This design was run with modified .lib files in place of the original ASAP7 PDK's. Gate delays, capacitances and power were changed (see the excerpt below), so these are not the results of the original ASAP7. The PDK's .lef, .gds and wire RC files are unchanged.

File: src/rtl/button_event_decoder.sv
`default_nettype none
// button_event_decoder: turns a debounced button level into one-cycle press/release/long/repeat strobes.
// Optional double-click detection on double_tick is enabled by defining BUTTON_DOUBLE_CLICK_EN.
module button_event_decoder #(
    parameter int  CLK_FREQ    = 100_000_000,
    parameter real LONG_TIME   = 1.0,
    parameter real REPEAT_TIME = 0.2,
    parameter real DOUBLE_TIME = 0.3
) (
    input  logic clk,
    input  logic reset_n,
    input  logic db,
    output logic press_tick,
    output logic release_tick,
    output logic long_tick,
    output logic repeat_tick,
    output logic double_tick,
    output logic held
);

    localparam int LONG_CYC   = $rtoi(CLK_FREQ * LONG_TIME);
    localparam int REPEAT_CYC = $rtoi(CLK_FREQ * REPEAT_TIME);
    localparam int DOUBLE_CYC = $rtoi(CLK_FREQ * DOUBLE_TIME);
    localparam int HOLD_MAX   = (LONG_CYC > REPEAT_CYC) ? LONG_CYC : REPEAT_CYC;
    localparam int HOLD_W     = $clog2(HOLD_MAX + 1);

    localparam logic [HOLD_W-1:0] LONG_LAST   = HOLD_W'(LONG_CYC - 1);
    localparam logic [HOLD_W-1:0] REPEAT_LAST = HOLD_W'(REPEAT_CYC - 1);

    if (LONG_CYC < 2) begin : g_bad_long
        $error("button_event_decoder: LONG_CYC must be >= 2");
    end
    if (REPEAT_CYC < 1) begin : g_bad_repeat
        $error("button_event_decoder: REPEAT_CYC must be >= 1");
    end
    if (DOUBLE_CYC < 1) begin : g_bad_double
        $error("button_event_decoder: DOUBLE_CYC must be >= 1");
    end

    typedef enum logic [1:0] {
        IDLE = 2'd0,
        HELD = 2'd1,
        LONG = 2'd2
    } state_t;

    state_t            state_q;
    state_t            state_d;
    logic [HOLD_W-1:0] cnt_q;
    logic [HOLD_W-1:0] cnt_d;
    logic              db_q;
    logic              rise;
    logic              fall;
    logic              press_d;
    logic              release_d;
    logic              long_d;
    logic              repeat_d;
    logic              arm_req;

    assign rise = db & ~db_q;
    assign fall = ~db & db_q;

    always_ff @(posedge clk or negedge reset_n) begin
        if (!reset_n) begin
            state_q      <= IDLE;
            cnt_q        <= '0;
            db_q         <= 1'b0;
            press_tick   <= 1'b0;
            release_tick <= 1'b0;
            long_tick    <= 1'b0;
            repeat_tick  <= 1'b0;
            held         <= 1'b0;
        end else begin
            state_q      <= state_d;
            cnt_q        <= cnt_d;
            db_q         <= db;
            press_tick   <= press_d;
            release_tick <= release_d;
            long_tick    <= long_d;
            repeat_tick  <= repeat_d;
            held         <= (state_d != IDLE);
        end
    end

    // A fall always takes priority over a terminal count in the same cycle.
    always_comb begin
        state_d   = state_q;
        cnt_d     = cnt_q;
        press_d   = 1'b0;
        release_d = 1'b0;
        long_d    = 1'b0;
        repeat_d  = 1'b0;
        arm_req   = 1'b0;
        case (state_q)
            IDLE: begin
                if (rise) begin
                    state_d = HELD;
                    cnt_d   = '0;
                    press_d = 1'b1;
                end
            end
            HELD: begin
                if (fall) begin
                    state_d   = IDLE;
                    cnt_d     = '0;
                    release_d = 1'b1;
                    arm_req   = 1'b1;
                end else if (cnt_q == LONG_LAST) begin
                    state_d = LONG;
                    cnt_d   = '0;
                    long_d  = 1'b1;
                end else begin
                    cnt_d = cnt_q + 1'b1;
                end
            end
            LONG: begin
                if (fall) begin
                    state_d   = IDLE;
                    cnt_d     = '0;
                    release_d = 1'b1;
                end else if (cnt_q == REPEAT_LAST) begin
                    cnt_d    = '0;
                    repeat_d = 1'b1;
                end else begin
                    cnt_d = cnt_q + 1'b1;
                end
            end
            default: begin
                state_d = IDLE;
                cnt_d   = '0;
            end
        endcase
    end

`ifdef BUTTON_DOUBLE_CLICK_EN
    localparam int GAP_W = $clog2(DOUBLE_CYC + 1);
    localparam logic [GAP_W-1:0] GAP_LAST = GAP_W'(DOUBLE_CYC - 1);

    logic             armed_q;
    logic [GAP_W-1:0] gap_q;

    // Window is armed only by a short-press release; a rise inside it beats expiry.
    always_ff @(posedge clk or negedge reset_n) begin
        if (!reset_n) begin
            armed_q     <= 1'b0;
            gap_q       <= '0;
            double_tick <= 1'b0;
        end else begin
            double_tick <= press_d & armed_q;
            if (arm_req) begin
                armed_q <= 1'b1;
                gap_q   <= '0;
            end else if (armed_q) begin
                if (rise || (gap_q == GAP_LAST)) begin
                    armed_q <= 1'b0;
                    gap_q   <= '0;
                end else begin
                    gap_q <= gap_q + 1'b1;
                end
            end
        end
    end
`else
    logic unused_arm_req;
    assign unused_arm_req = arm_req;
    assign double_tick    = 1'b0;
`endif

endmodule
`default_nettype wire

File: config.mk
export PLATFORM = asap7
export DESIGN_NAME = button_event_decoder
export DESIGN_NICKNAME = d
export VERILOG_FILES = /design/src/rtl/button_event_decoder.sv
export SDC_FILE = /design/constraint.sdc
export NUM_CORES = 1
export LEC_CHECK = 0
export ABC_AREA = 1
export BUFFER_PORTS_ARGS = -buffer_cell BUFx2_ASAP7_75t_R
export CAP_MARGIN = 30
export CORE_UTILIZATION = 50
export CORNER = WC
export DETAILED_ROUTE_END_ITERATION = 10
export PLACE_DENSITY = 0.69
export SYNTH_ARGS = -nofsm -noshare
export SYNTH_HDL_FRONTEND = slang
export SYNTH_SLANG_ARGS = --single-unit
export WC_NLDM_LIB_FILES = /design/modified/asap7sc7p5t_AO_RVT_SS_nldm_211120.lib /design/modified/asap7sc7p5t_INVBUF_RVT_SS_nldm_220122.lib /design/modified/asap7sc7p5t_OA_RVT_SS_nldm_211120.lib /design/modified/asap7sc7p5t_SIMPLE_RVT_SS_nldm_211120.lib /design/modified/asap7sc7p5t_SEQ_RVT_SS_nldm_220123.lib
File: constraint.sdc
# times in ps, capacitances in fF
create_clock -name clk -period 430 [get_ports clk]
set_clock_uncertainty 15 [all_clocks]
set_input_delay 21.5 -clock clk [delete_from_list [all_inputs] [get_ports clk]]
set_output_delay 21.5 -clock clk [all_outputs]
set_load 2 [all_outputs]
File: asap7_excerpts/config.mk
# Some lines of asap7/config.mk
# The design's config.mk overrides what is set with ?=.
export DONT_USE_CELLS          = *x1p*_ASAP7* *xp*_ASAP7*
export DONT_USE_CELLS          += SDF* ICG*
export MIN_ROUTING_LAYER       ?= M2
export MIN_CLK_ROUTING_LAYER   ?= M4
export MAX_ROUTING_LAYER       ?= M7
File: asap7_excerpts/tech.lef
# Some lines of asap7/lef/asap7_tech_1x_201209.lef
LAYER M1
  TYPE ROUTING ;
  DIRECTION VERTICAL ;
  PITCH 0.036 ;
  WIDTH 0.018 ;
END M1
LAYER M2
  TYPE ROUTING ;
  DIRECTION HORIZONTAL ;
  WIDTH 0.018 ;
  PITCH 0.045 0.036 ;
END M2
LAYER M3
  TYPE ROUTING ;
  DIRECTION VERTICAL ;
  PITCH 0.036 ;
  WIDTH 0.018 ;
END M3
LAYER M4
  TYPE ROUTING ;
  DIRECTION HORIZONTAL ;
  PITCH 0.048 ;
  WIDTH 0.024 ;
END M4
LAYER M5
  TYPE ROUTING ;
  DIRECTION VERTICAL ;
  PITCH 0.048 ;
  WIDTH 0.024 ;
END M5
LAYER M6
  TYPE ROUTING ;
  DIRECTION HORIZONTAL ;
  PITCH 0.064 ;
  WIDTH 0.032 ;
END M6
LAYER M7
  TYPE ROUTING ;
  DIRECTION VERTICAL ;
  PITCH 0.064 ;
  WIDTH 0.032 ;
  TYPE ROUTING ;
  DIRECTION VERTICAL ;
END M7
# Some lines of asap7/lef/asap7sc7p5t_28_R_1x_220121a.lef
SITE asap7sc7p5t
  CLASS CORE ;
  SIZE 0.054 BY 0.270 ;
END asap7sc7p5t
File: asap7_excerpts/setRC.tcl
# Some lines of asap7/setRC.tcl
# Resistance in kohm and capacitance in fF, per um of wire. Final timing uses extracted values instead.
set_layer_rc -layer M2 -resistance 4.62311E-02 -capacitance 1.84542E-01
set_layer_rc -layer M3 -resistance 3.63251E-02 -capacitance 1.53955E-01
set_layer_rc -layer M4 -resistance 2.03083E-02 -capacitance 1.89434E-01
set_layer_rc -layer M5 -resistance 1.93005E-02 -capacitance 1.71593E-01
set_layer_rc -layer M6 -resistance 1.18619E-02 -capacitance 1.76146E-01
set_layer_rc -layer M7 -resistance 1.25311E-02 -capacitance 1.47030E-01
set_wire_rc -signal -resistance 3.23151E-02 -capacitance 1.73323E-01
set_wire_rc -clock -resistance 5.13971E-02 -capacitance 1.44549E-01
File: asap7_excerpts/modified/cells.lib
/* Modified .lib (not the original ASAP7 values) */
/* Excerpt of the modified library that the flow read. Cells: for some kinds of gate, the type with
   the most instances after synthesis of run 1. Some cells of the worst setup path after synthesis
   of run 1 are included. Delay tables are given for some arcs of that path, cut to the rows and
   columns near its slews and loads. The other tables are samples, cut to their first index points.
   All files have the units and conditions of the first. Other cells, attributes and tables are
   omitted. */
/* /design/modified/asap7sc7p5t_AO_RVT_SS_nldm_211120.lib (modified) */
library (asap7sc7p5t_AO_RVT_SS_nldm_211120) {
  delay_model : table_lookup;
  capacitive_load_unit (1,ff);
  leakage_power_unit : "1pW";
  time_unit : "1ps";
  voltage_unit : "1V";
  nom_voltage : 0.63;
  lu_table_template (delay_template_7x7_x1) {
    variable_1 : input_net_transition;
    variable_2 : total_output_net_capacitance;
  }
  cell (AOI21x1_ASAP7_75t_R) {
    area : 0.11664;
    leakage_power () {
      value : 1664.07;
    }
    pin (Y) {
      direction : output;
      function : "(!A1 * !B) + (!A2 * !B)";
      timing () {
        related_pin : "A1";
        timing_sense : negative_unate;
        timing_type : combinational;
        cell_rise (delay_template_7x7_x1) {
          index_1 ("20, 40");
          index_2 ("1.44, 2.88, 5.76, 11.52");
          values ( \
            "16.0351, 22.5987, 35.5301, 61.1271", \
            "19.041, 25.9256, 38.9426, 64.5864" \
          );
        }
      }
    }
    pin (A1) {
      direction : input;
      capacitance : 0.905916;
      rise_capacitance : 0.898313;
      fall_capacitance : 0.905916;
    }
    pin (A2) {
      direction : input;
      capacitance : 0.77911;
      rise_capacitance : 0.77911;
      fall_capacitance : 0.777131;
    }
    pin (B) {
      direction : input;
      capacitance : 0.938388;
      rise_capacitance : 0.938388;
      fall_capacitance : 0.936531;
    }
  }
}
/* /design/modified/asap7sc7p5t_INVBUF_RVT_SS_nldm_220122.lib (modified) */
library (asap7sc7p5t_INVBUF_RVT_SS_nldm_211120) {
  lu_table_template (delay_template_7x7_x1) {
    variable_1 : input_net_transition;
    variable_2 : total_output_net_capacitance;
  }
  cell (BUFx12f_ASAP7_75t_R) {
    area : 0.26244;
    pin (Y) {
      direction : output;
      function : "A";
      timing () {
        related_pin : "A";
        timing_sense : positive_unate;
        timing_type : combinational;
        cell_fall (delay_template_7x7_x1) {
          index_1 ("20, 40, 80, 160");
          index_2 ("11.52, 23.04");
          values ( \
            "37.0957, 43.7118", \
            "44.9911, 51.6493", \
            "56.5659, 63.5472", \
            "72.0767, 79.4924" \
          );
        }
      }
    }
    pin (A) {
      direction : input;
      capacitance : 2.30634;
      rise_capacitance : 2.30634;
      fall_capacitance : 2.30531;
    }
  }
  cell (BUFx2_ASAP7_75t_R) {
    area : 0.0729;
    leakage_power () {
      value : 1244.69;
    }
    pin (Y) {
      direction : output;
      function : "A";
    }
    pin (A) {
      direction : input;
      capacitance : 0.53689;
      rise_capacitance : 0.53689;
      fall_capacitance : 0.536757;
    }
  }
  cell (INVx1_ASAP7_75t_R) {
    area : 0.04374;
    leakage_power () {
      value : 770.802;
    }
    pin (Y) {
      direction : output;
      function : "!A";
      timing () {
        related_pin : "A";
        timing_sense : negative_unate;
        timing_type : combinational;
        cell_fall (delay_template_7x7_x1) {
          index_1 ("20, 40, 80, 160");
          index_2 ("2.88, 5.76");
          values ( \
            "29.1104, 45.8632", \
            "38.309, 55.047", \
            "52.8334, 73.6128", \
            "72.1109, 101.607" \
          );
        }
      }
    }
    pin (A) {
      direction : input;
      capacitance : 0.451437;
      rise_capacitance : 0.451437;
      fall_capacitance : 0.450927;
    }
  }
}
/* /design/modified/asap7sc7p5t_OA_RVT_SS_nldm_211120.lib (modified) */
library (asap7sc7p5t_OA_RVT_SS_nldm_211120) {
  lu_table_template (delay_template_7x7_x1) {
    variable_1 : input_net_transition;
    variable_2 : total_output_net_capacitance;
  }
  cell (OA211x2_ASAP7_75t_R) {
    area : 0.11664;
    leakage_power () {
      value : 1975.35;
    }
    pin (Y) {
      direction : output;
      function : "(A1 * B * C) + (A2 * B * C)";
      timing () {
        related_pin : "A1";
        timing_sense : positive_unate;
        timing_type : combinational;
        cell_rise (delay_template_7x7_x1) {
          index_1 ("5, 10");
          index_2 ("1.44, 2.88");
          values ( \
            "46.1574, 54.1172", \
            "47.8501, 55.7905" \
          );
        }
      }
    }
    pin (A1) {
      direction : input;
      capacitance : 0.343914;
      rise_capacitance : 0.342041;
      fall_capacitance : 0.343914;
    }
    pin (A2) {
      direction : input;
      capacitance : 0.365866;
      rise_capacitance : 0.365866;
      fall_capacitance : 0.365524;
    }
    pin (B) {
      direction : input;
      capacitance : 0.277356;
      rise_capacitance : 0.277356;
      fall_capacitance : 0.273551;
    }
    pin (C) {
      direction : input;
      capacitance : 0.285119;
      rise_capacitance : 0.285119;
      fall_capacitance : 0.279884;
    }
  }
}
/* /design/modified/asap7sc7p5t_SIMPLE_RVT_SS_nldm_211120.lib (modified) */
library (asap7sc7p5t_SIMPLE_RVT_SS_nldm_211120) {
  lu_table_template (delay_template_7x7_x1) {
    variable_1 : input_net_transition;
    variable_2 : total_output_net_capacitance;
  }
  power_lut_template (power_template_7x7_x1) {
    variable_1 : input_transition_time;
    variable_2 : total_output_net_capacitance;
  }
  cell (AND2x2_ASAP7_75t_R) {
    area : 0.08748;
    leakage_power () {
      value : 2145.54;
    }
    pin (Y) {
      direction : output;
      function : "(A * B)";
      timing () {
        related_pin : "A";
        timing_sense : positive_unate;
        timing_type : combinational;
        cell_rise (delay_template_7x7_x1) {
          index_1 ("5, 10");
          index_2 ("1.44, 2.88");
          values ( \
            "22.6653, 27.2099", \
            "23.8074, 28.3498" \
          );
        }
      }
    }
    pin (A) {
      direction : input;
      capacitance : 0.50567;
      rise_capacitance : 0.50567;
      fall_capacitance : 0.493984;
    }
    pin (B) {
      direction : input;
      capacitance : 0.554138;
      rise_capacitance : 0.553573;
      fall_capacitance : 0.554138;
    }
  }
  cell (NAND2x1_ASAP7_75t_R) {
    area : 0.08748;
    leakage_power () {
      value : 744.527;
    }
    pin (Y) {
      direction : output;
      function : "(!A) + (!B)";
      internal_power () {
        related_pin : "B";
        rise_power (power_template_7x7_x1) {
          index_1 ("5, 10, 20");
          index_2 ("0.72, 1.44");
          values ( \
            "0.190446, 0.196403", \
            "0.182624, 0.190083", \
            "0.176551, 0.180574" \
          );
        }
      }
    }
    pin (A) {
      direction : input;
      capacitance : 0.832409;
      rise_capacitance : 0.832409;
      fall_capacitance : 0.803178;
    }
    pin (B) {
      direction : input;
      capacitance : 0.832;
      rise_capacitance : 0.831917;
      fall_capacitance : 0.832;
    }
  }
  cell (NAND3x1_ASAP7_75t_R) {
    area : 0.16038;
    pin (Y) {
      direction : output;
      function : "(!A) + (!B) + (!C)";
      timing () {
        related_pin : "B";
        timing_sense : negative_unate;
        timing_type : combinational;
        cell_rise (delay_template_7x7_x1) {
          index_1 ("40, 80");
          index_2 ("0.72, 1.44, 2.88");
          values ( \
            "25.406, 29.7829, 37.8043", \
            "34.3601, 40.1961, 50.1493" \
          );
        }
      }
    }
    pin (A) {
      direction : input;
      capacitance : 1.08477;
      rise_capacitance : 1.08378;
      fall_capacitance : 1.08477;
    }
    pin (B) {
      direction : input;
      capacitance : 1.054;
      rise_capacitance : 1.054;
      fall_capacitance : 1.01453;
    }
    pin (C) {
      direction : input;
      capacitance : 1.00735;
      rise_capacitance : 1.00735;
      fall_capacitance : 0.960156;
    }
  }
  cell (NOR2x1_ASAP7_75t_R) {
    area : 0.08748;
    leakage_power () {
      value : 1339;
    }
    pin (Y) {
      direction : output;
      function : "(!A * !B)";
      internal_power () {
        related_pin : "B";
        rise_power (power_template_7x7_x1) {
          index_1 ("5, 10");
          index_2 ("0.72, 1.44");
          values ( \
            "0.132507, 0.134435", \
            "0.128954, 0.131267" \
          );
        }
      }
    }
    pin (A) {
      direction : input;
      capacitance : 0.836782;
      rise_capacitance : 0.812652;
      fall_capacitance : 0.836782;
    }
    pin (B) {
      direction : input;
      capacitance : 0.850532;
      rise_capacitance : 0.850532;
      fall_capacitance : 0.848999;
    }
  }
  cell (NOR3x1_ASAP7_75t_R) {
    area : 0.16038;
    pin (Y) {
      direction : output;
      function : "(!A * !B * !C)";
      timing () {
        related_pin : "A";
        timing_sense : negative_unate;
        timing_type : combinational;
        cell_fall (delay_template_7x7_x1) {
          index_1 ("20, 40");
          index_2 ("0.72, 1.44, 2.88");
          values ( \
            "14.9147, 18.1572, 24.5571", \
            "19.7792, 24.2017, 31.1122" \
          );
        }
      }
    }
    pin (A) {
      direction : input;
      capacitance : 1.10062;
      rise_capacitance : 1.10062;
      fall_capacitance : 1.09644;
    }
    pin (B) {
      direction : input;
      capacitance : 1.06689;
      rise_capacitance : 1.0349;
      fall_capacitance : 1.06689;
    }
    pin (C) {
      direction : input;
      capacitance : 1.02673;
      rise_capacitance : 0.988478;
      fall_capacitance : 1.02673;
    }
  }
  cell (TIEHIx1_ASAP7_75t_R) {
    area : 0.04374;
    leakage_power () {
      value : 0.688397;
    }
    pin (H) {
      direction : output;
      function : "1";
    }
  }
  cell (XOR2x2_ASAP7_75t_R) {
    area : 0.16038;
    leakage_power () {
      value : 1843.26;
    }
    pin (Y) {
      direction : output;
      function : "(A * !B) + (!A * B)";
      timing () {
        related_pin : "A";
        timing_sense : positive_unate;
        timing_type : combinational;
        when : "!B";
        cell_rise (delay_template_7x7_x1) {
          index_1 ("5, 10, 20");
          index_2 ("1.44, 2.88, 5.76");
          values ( \
            "30.7768, 36.4654, 46.2668", \
            "32.1338, 37.8103, 47.6048", \
            "34.4716, 40.1479, 49.9266" \
          );
        }
      }
    }
    pin (A) {
      direction : input;
      capacitance : 0.762529;
      rise_capacitance : 0.705156;
      fall_capacitance : 0.762529;
    }
    pin (B) {
      direction : input;
      capacitance : 0.81104;
      rise_capacitance : 0.81104;
      fall_capacitance : 0.803837;
    }
  }
}
/* /design/modified/asap7sc7p5t_SEQ_RVT_SS_nldm_220123.lib (modified) */
library (asap7sc7p5t_SEQ_RVT_SS_nldm_220123) {
  lu_table_template (delay_template_7x7) {
    variable_1 : input_net_transition;
    variable_2 : total_output_net_capacitance;
  }
  power_lut_template (passive_power_template_7x1) {
    variable_1 : input_transition_time;
  }
  cell (DFFASRHQNx1_ASAP7_75t_R) {
    area : 0.37908;
    leakage_power () {
      value : 2602.85;
    }
    pin (QN) {
      direction : output;
      function : "IQN";
      timing () {
        related_pin : "CLK";
        timing_sense : non_unate;
        timing_type : rising_edge;
        cell_rise (delay_template_7x7) {
          index_1 ("5, 10, 20");
          index_2 ("2.88, 5.76");
          values ( \
            "81.5005, 100.245", \
            "83.0568, 101.8", \
            "86.1882, 104.932" \
          );
        }
      }
    }
    pin (CLK) {
      direction : input;
      capacitance : 0.360205;
      rise_capacitance : 0.360205;
      fall_capacitance : 0.359719;
      internal_power () {
        when : "(!D * !RESETN * !SETN * !QN)";
        rise_power (passive_power_template_7x1) {
          index_1 ("5, 10, 20");
          values ( \
            "0.218636, 0.217017, 0.214452" \
          );
        }
      }
    }
    pin (D) {
      direction : input;
      capacitance : 0.438083;
      rise_capacitance : 0.438083;
      fall_capacitance : 0.433005;
    }
    pin (RESETN) {
      direction : input;
      capacitance : 0.584341;
      rise_capacitance : 0.584341;
      fall_capacitance : 0.581885;
    }
    pin (SETN) {
      direction : input;
      capacitance : 0.85192;
      rise_capacitance : 0.85192;
      fall_capacitance : 0.851497;
    }
    ff (IQN,IQNN) {
      clear : "!SETN";
      clocked_on : "CLK";
      next_state : "!D";
      preset : "!RESETN";
    }
  }
}
# results with the modified .lib
Use of the excerpt's cells after synthesis of run 1:

Cells by type
* NOR2x1: count 42, total area 3.674 µm²
* DFFASRHQNx1: count 35, total area 13.268 µm²
* INVx1: count 35, total area 1.531 µm²
* NAND2x1: count 32, total area 2.799 µm²
* AND2x2: count 15, total area 1.312 µm²
* AOI21x1: count 11, total area 1.283 µm²
* XOR2x2: count 8, total area 1.283 µm²
* NAND3x1: count 6, total area 0.962 µm²
* NOR3x1: count 4, total area 0.642 µm²
* BUFx2: count 2, total area 0.146 µm²
* BUFx12f: count 1, total area 0.262 µm²
* OA211x2: count 1, total area 0.117 µm²
* TIEHIx1: count 1, total area 0.044 µm²
* other types (14): count 53, total area 7.115 µm²
* total: count 246, total area 34.438 µm²

Slew, load and delay along the worst setup path after synthesis of run 1:

OpenSTA, ideal clock, no wires.

* path kind: register -> register
* launch clock arrival: 0.0 ps

Arcs
* DFFASRHQNx1: pins CLK -> QN, transitions rise -> rise, input slew 0.0 ps, output load 3.32 fF, cell delay 82.8 ps, arrival at the output 82.8 ps
* INVx1: pins A -> Y, transitions rise -> fall, input slew 57.2 ps, output load 2.93 fF, cell delay 44.9 ps, arrival at the output 127.7 ps
* NAND3x1: pins B -> Y, transitions fall -> rise, input slew 49.8 ps, output load 1.10 fF, cell delay 30.1 ps, arrival at the output 157.8 ps
* NOR3x1: pins A -> Y, transitions rise -> fall, input slew 38.0 ps, output load 1.71 fF, cell delay 24.9 ps, arrival at the output 182.7 ps
* AOI21x1: pins A1 -> Y, transitions fall -> rise, input slew 30.5 ps, output load 3.81 fF, cell delay 28.5 ps, arrival at the output 211.2 ps
* NOR3x2: pins B -> Y, transitions rise -> fall, input slew 45.0 ps, output load 9.90 fF, cell delay 44.0 ps, arrival at the output 255.2 ps
* BUFx12f: pins A -> Y, transitions fall -> fall, input slew 56.5 ps, output load 16.35 fF, cell delay 52.6 ps, arrival at the output 307.9 ps
* AOI21x1: pins B -> Y, transitions fall -> rise, input slew 26.9 ps, output load 0.44 fF, cell delay 13.4 ps, arrival at the output 321.3 ps

* arrival time: 321.3 ps
* required time: 385.9 ps
* setup slack: 64.6 ps

# results with the modified .lib
==> results of run 1 <==
## stage by stage
step / util (%) / std cells / setup slack [ps]
2_1_floorplan: - / 280 / 64.6
3_3_place_gp: 56.6 / 345 / 46.9
3_5_place_dp: 56.6 / 345 / 44.1
4_1_cts: 57.9 / 358 / 36.2
5_1_grt: 57.9 / 358 / 20.9
6_report: 57.9 / 358 / 38.2
## layout make-up
type,instances,area (sq um),area share (%)
Tap cell,60,1.75,4.51
Clock inverter,3,0.190,0.489
Sequential cell,35,13.3,34.2
Inverter,38,1.72,4.44
Timing Repair Buffer,13,0.948,2.44
Tie cell,36,1.57,4.06
Clock buffer,5,0.365,0.940
Multi-Input combinational cell,168,19.0,48.9
## kinds of logic after synthesis
| family | share of synthesized area [%] |
|---|---|
| buffers and inverters | 6.18 |
| AO/OA/AOI/OAI | 11.0 |
| XOR/XNOR | 5.59 |
| flip-flops | 38.5 |
| other | 0.254 |
| AND/OR/NAND/NOR | 38.4 |
## flip-flops by register name, indices dropped and copies added, names as in the netlist
register and cells:
db_q 1, held 1, cnt_q 27, press_tick 1, repeat_tick 1, state_q 2, release_tick 1, long_tick 1
## critical path, stage by stage (launching register included)
cell and delay [ps]:
DFFASRHQNx1 96, INVx1 57, NOR3x1 38, NAND2x1 20, NOR2x1 15, AOI21x1 22
NOR3x2 69, NOR2x2 20
## per-layer routing
metal | wire length, um | part of all wire, % | track usage (%) | vias up
M4 | 29 | 5.5 | 1.53 | 9
M3 | 275 | 52 | 14.2 | 73
M7 | 0 | 0 | 0 | -
M1 | - | - | - | 826
M2 | 217 | 41 | 13.9 | 1149
M6 | 0 | 0 | 0 | 0
M5 | 10 | 1.9 | 1.60 | 0
## power by group through the flow
stage	logic [mW]	registers [mW]	clock network [mW]
2_1_floorplan	0.0296	0.0570	0
3_3_place_gp	0.0313	0.0572	0
3_5_place_dp	0.0312	0.0573	0
4_1_cts	0.0321	0.0556	0.0382
5_1_grt	0.0339	0.0559	0.0399
6_report	0.0318	0.0556	0.0373
## layout by cell type (no fill, tap or decap)
cell         instances
OA211x2              1
AO21x1               4
NAND3x1              6
BUFx2               18
AND2x2              15
AND5x1               1
TIEHIx1             35
NAND2x2              3
NOR3x2               1
NOR2x2              12
AND3x1              10
DFFASRHQNx1         35
AND2x6               1
NOR2x1              42
INVx1               36
AOI21x1             11
XNOR2x2              4
AOI211x1             9
AO31x2               2
NAND2x1             32
INVx2                2
NOR3x1               4
AND4x1               2
TIELOx1              1
XOR2x2               8
INVx3                3
## worst max path at each step
stage	from	to	slack (ps)	cells after the start
after floorplan	cnt_q[18]	cnt_q[23]	65	7
after global placement	cnt_q[15]	cnt_q[0]	47	7
after detailed placement	cnt_q[15]	cnt_q[3]	44	7
after CTS	cnt_q[15]	cnt_q[14]	36	7
after global routing	cnt_q[15]	cnt_q[14]	21	7
final	cnt_q[15]	cnt_q[6]	38	7
## repair_timing
| item | 4_1_cts | 5_1_grt |
|---|---|---|
| resized for setup | 0 | 0 |
| hold buffers | 5 | 0 |
| endpoints found under the hold margin | 41 | 0 |
==> metrics, run 1 <==
top cell type's share of synthesized area 38.5%; final hold vios 0; vias in the first global route 2,000; synth warn 1; Slew HR 30.1%; GRT Util Overall 6.46%; via/cell ratio 5.75; endpoints failing setup 0; leakage 302 nW; Mapped Cells 246; Int Pwr 0.0777 mW; Reg power frac 44.6%; ys async rst share 100%; Starting Density 51.5%; synthesized area 34.4 sq um; Layout area overhead 12.6%; Hold Crit Class input port to async pin; Longest Clk Path Bufs 2; Worst-path clk slew 54 ps; Clock Latency Late Sink 88 ps; DRT Pass-1 Iters 3; Design Power 0.125 mW; die width 10.3 um; RSZ-0062 raised after global routing no; Post-Syn Area per Cell 0.140 sq um; Initial DRC Count 13; synth cell count leaders 42 x NOR2x1, 35 x DFFASRHQNx1, 35 x INVx1, 32 x NAND2x1, 15 x AND2x2; Worst Path Max Fanout 19; worst path required time 476 ps; Die Area 106 sq um; CORE AREA 66.9 sq um; largest net degree at the start of global routing 36; dominant cells by area after synthesis DFFASRHQNx1 39%, NOR2x1 11%, NAND2x1 8.1%, NOR2x2 5.1%, AOI211x1 4.6%; Clk pwr share 29.9%; top-count cell post-synth NOR2x1; DRC 0; share of cells above drive strength 1 23.5%; TritonCTS clock tree built; dpl hpwl 401 um; Reg-to-Reg End cnt_q[6]; Max Freq 2.55 GHz; largest area contributor in the netlist DFFASRHQNx1; crit start category register; post-route clock period utilization 91.1%; Synth Register Bits 35; IO buf count 7; Distinct cells, synth 27; antenna-violating nets left 0; fin crit period 392 ps; Sw Pwr 0.0466 mW; Seq/Total Area, Yosys 38.5%; io pins 9; minimum hold slack 18.2 ps; CTS buffer count 5; Root Driver BUFx2; vias post-DR 2,057; Slew Viols, Final 0; final net count 300; H-tree level count 2; RD Place Congestion 0.532; status completed; worst r2r src cnt_q[15]; VDD IR max 0.928 mV; global-route wire length before repair 893 um; critical path type register to register; DIE HEIGHT 10.3 um; dominant synthesized flop cell DFFASRHQNx1; Placed Area 37.8 sq um; drt total wl 532 um; Final Cell Area 38.8 sq um; sw frac 37.4%; combinational power share 25.5%; Post-CTS Setup Inserts 0; gr ovfl total 0; maxcap violations 0; diode count 0; power per cell area 3220 mW/mm^2; CP Capture Type register; fillers 372; row count 30; wire per inst 1.49 um; clk sinks 35; pin slew with the least headroom to its limit 224 ps; FF-to-FF path depth 7; flop2flop setup slack 38 ps; WP data arrival 437 ps; Setup TNS 0 ps
(Power assumes the default switching activity.)
==> run 2, diff against run 1 <==
==> constraint.sdc (replaced) <==
# times in ps, capacitances in fF
create_clock -name clk -period 430 [get_ports clk]
set_clock_uncertainty 15 [all_clocks]
set_input_delay 64.5 -clock clk [delete_from_list [all_inputs] [get_ports clk]]
set_output_delay 64.5 -clock clk [all_outputs]
set_load 2 [all_outputs]
# results with the modified .lib
==> run 2 against run 1 <==
  * Combinational power hardly changed
  * Via count is 2.4% lower
  * Core utilization is 0.17 points lower
  * First-iteration DRC count is 77% higher
  * Clock power is 12% higher
  * Sequential share of layout area is 0.10 points higher
  * Routed wire length is 2.6% lower
  * Worst hold slack worse by 9.1 ps
  * Register-to-register slack worse by 8 ps
  * Critical path depth is 1 higher
  * Cell area is 0.30% lower
  * Highest routed layer unchanged
  * Total power is 3.5% higher
==> metrics, run 2 (same netlist as run 1, synthesis figures left out) <==
status completed; critical path type register to register; maxcap violations 0 (unchanged); CORE AREA 66.9 sq um (unchanged); GRT Util Overall 6.41% (-0.046 points); crit start category register; antenna-violating nets left 0 (unchanged); Longest Clk Path Bufs 2 (unchanged); endpoints failing setup 0 (unchanged); Slew Viols, Final 0 (unchanged); pin slew with the least headroom to its limit 228 ps (+4.03 ps); Max Freq 2.50 GHz (-1.9%); Final Cell Area 38.7 sq um (-0.30%); GR Util M2 13.4% (-0.55 points); family with the most delay on the worst path simple AND/OR/NAND/NOR gates; Starting Density 51.5% (unchanged); Worst path slowest cell DFFASRHQNx1; minimum hold slack 9.01 ps (-9.14 ps); GRT M3 Usage 13.7% (-0.49 points); largest net degree at the start of global routing 36 (unchanged); vias in the first global route 1,926 (-3.7%); leakage 301 nW (about the same); power per cell area 3340 mW/mm^2 (+3.8%); Root Driver BUFx2; Worst Path Max Fanout 4 (-15); DRT Pass-1 Iters 3 (unchanged); max reg flops 27 (unchanged); Bufs and invs on worst path 1 (unchanged); VDD IR max 0.921 mV (-0.70%); Placed Area 37.8 sq um (unchanged); biggest regs cnt_q: 27 flops, state_q: 2 flops; die width 10.3 um (unchanged); row count 30 (unchanged); via/cell ratio 5.65 (-1.6%); CTS buffer count 5 (unchanged); Die Area 106 sq um (unchanged); clk sinks 35 (unchanged); biggest cell delay along the critical path 100 ps (+4 ps); Layout area overhead 12.2%; fin crit period 399 ps (+7.72 ps); worst r2r src cnt_q[0]; final hold vios 0 (unchanged); H-tree level count 2 (unchanged); final net count 297 (-1.0%); CP Capture Type register; Worst-path clk slew 56 ps (+2 ps); post-route clock period utilization 92.9% (+1.8 points); wire per inst 1.46 um (-1.8%); global routing's busiest layer M3; drt total wl 518 um (-2.6%); IO buf count 7 (unchanged); TritonCTS clock tree built; post-CTS sizing 0 (unchanged); CTS Hold Bufs 2 (-3); DIE HEIGHT 10.3 um (unchanged); largest reg by FF count cnt_q; Initial DRC Count 23 (+10); RSZ-0062 raised after global routing no; Slew HR 28.8% (-1.3 points); fillers 368 (-1.1%); io pins 9 (unchanged); global-route wire length before repair 878 um (-1.7%); Design Power 0.129 mW (+3.5%); CP Launch Point cnt_q[0]; Hold Crit Class input port to async pin; utilization after layout 57.8% (-0.17 points); vias post-DR 2,007 (-2.4%); share of cells above drive strength 1 23.1% (-0.44 points); crit-path cells NOR2x2, NAND2x2, NOR2x1, NAND2x1, INVx1, NAND2x1, XNOR2x2, NOR2x1; commonest non-fill, non-tap cell in the layout NOR2x1; M4 usage 2.17% (+0.64 points); Post-CTS Setup Inserts 0 (unchanged); DRC 0 (unchanged); most frequent cells in the layout 42 x NOR2x1, 35 x INVx1, 35 x DFFASRHQNx1, 35 x TIEHIx1, 32 x NAND2x1; worst path required time 478 ps (+2 ps); diode count 0 (unchanged); dpl hpwl 397 um (-1.0%); Clock Latency Late Sink 89 ps (about the same); WP data arrival 447 ps (+10 ps); gr ovfl total 0 (unchanged); RD Place Congestion 0.551 (+3.6%); Setup TNS 0 ps (unchanged)
## run 2: cell count changes in the layout (fill, tap and decap cells not counted)
| cell | change |
|---|---|
| INVx3 | -2 |
| BUFx4f | +1 |
| INVx1 | -1 |
| BUFx2 | -3 |
| INVx4 | +2 |
## run 2: worst paths after layout
path / end / slack, ps / cells after the start
max: cnt_q[14] / 31 / 8
min: state_q[1] / 9 / 1
max reg2reg: cnt_q[14] / 31 / 8
min reg2reg: cnt_q[3] / 67 / 2
max in group asynchronous: cnt_q[22] / 341 / 1
min in group clk: press_tick / 21 / 3
## run 2: cell type report
cell class / count / area, sq um / area share, %
clock inverters: 2 / 0.175 / 0.453
inverters: 38 / 1.72 / 4.45
clock buffers: 6 / 0.481 / 1.24
tie cells: 36 / 1.57 / 4.07
repair buffers: 10 / 0.729 / 1.89
well taps: 60 / 1.75 / 4.53
flip-flops and latches: 35 / 13.3 / 34.3
multi-input cells: 168 / 19.0 / 49.0
## run 2: layer usage
layer	routed length [um]	up-vias
M5	17	0
M2	200	1100
M3	266	68
M4	34	19
M6	0	0
M7	0	-
M1	-	820
## run 2: power by group
group / total, mW / internal [mW] / switching [mW]
logic: 0.0316 / 0.0114 / 0.0200
clock network: 0.0418 / 0.0183 / 0.0235
registers: 0.0556 / 0.0519 / 0.00366
## run 2: metrics by stage
| stage | worst slack, ps | cells |
|---|---|---|
| global route | 10.5 | 355 |
| detailed placement | 38.9 | 345 |
| floorplan | 64.6 | 280 |
| finish | 30.5 | 355 |
| CTS | 28.1 | 355 |
| global placement | 44.6 | 345 |
## run 2: worst register-to-register path, stage by stage, from the launching register on
cell	delay, ps
DFFASRHQNx1	100
NOR2x2	25
NAND2x2	26
NOR2x1	32
NAND2x1	34
INVx1	43
NAND2x1	31
XNOR2x2	56
NOR2x1	12
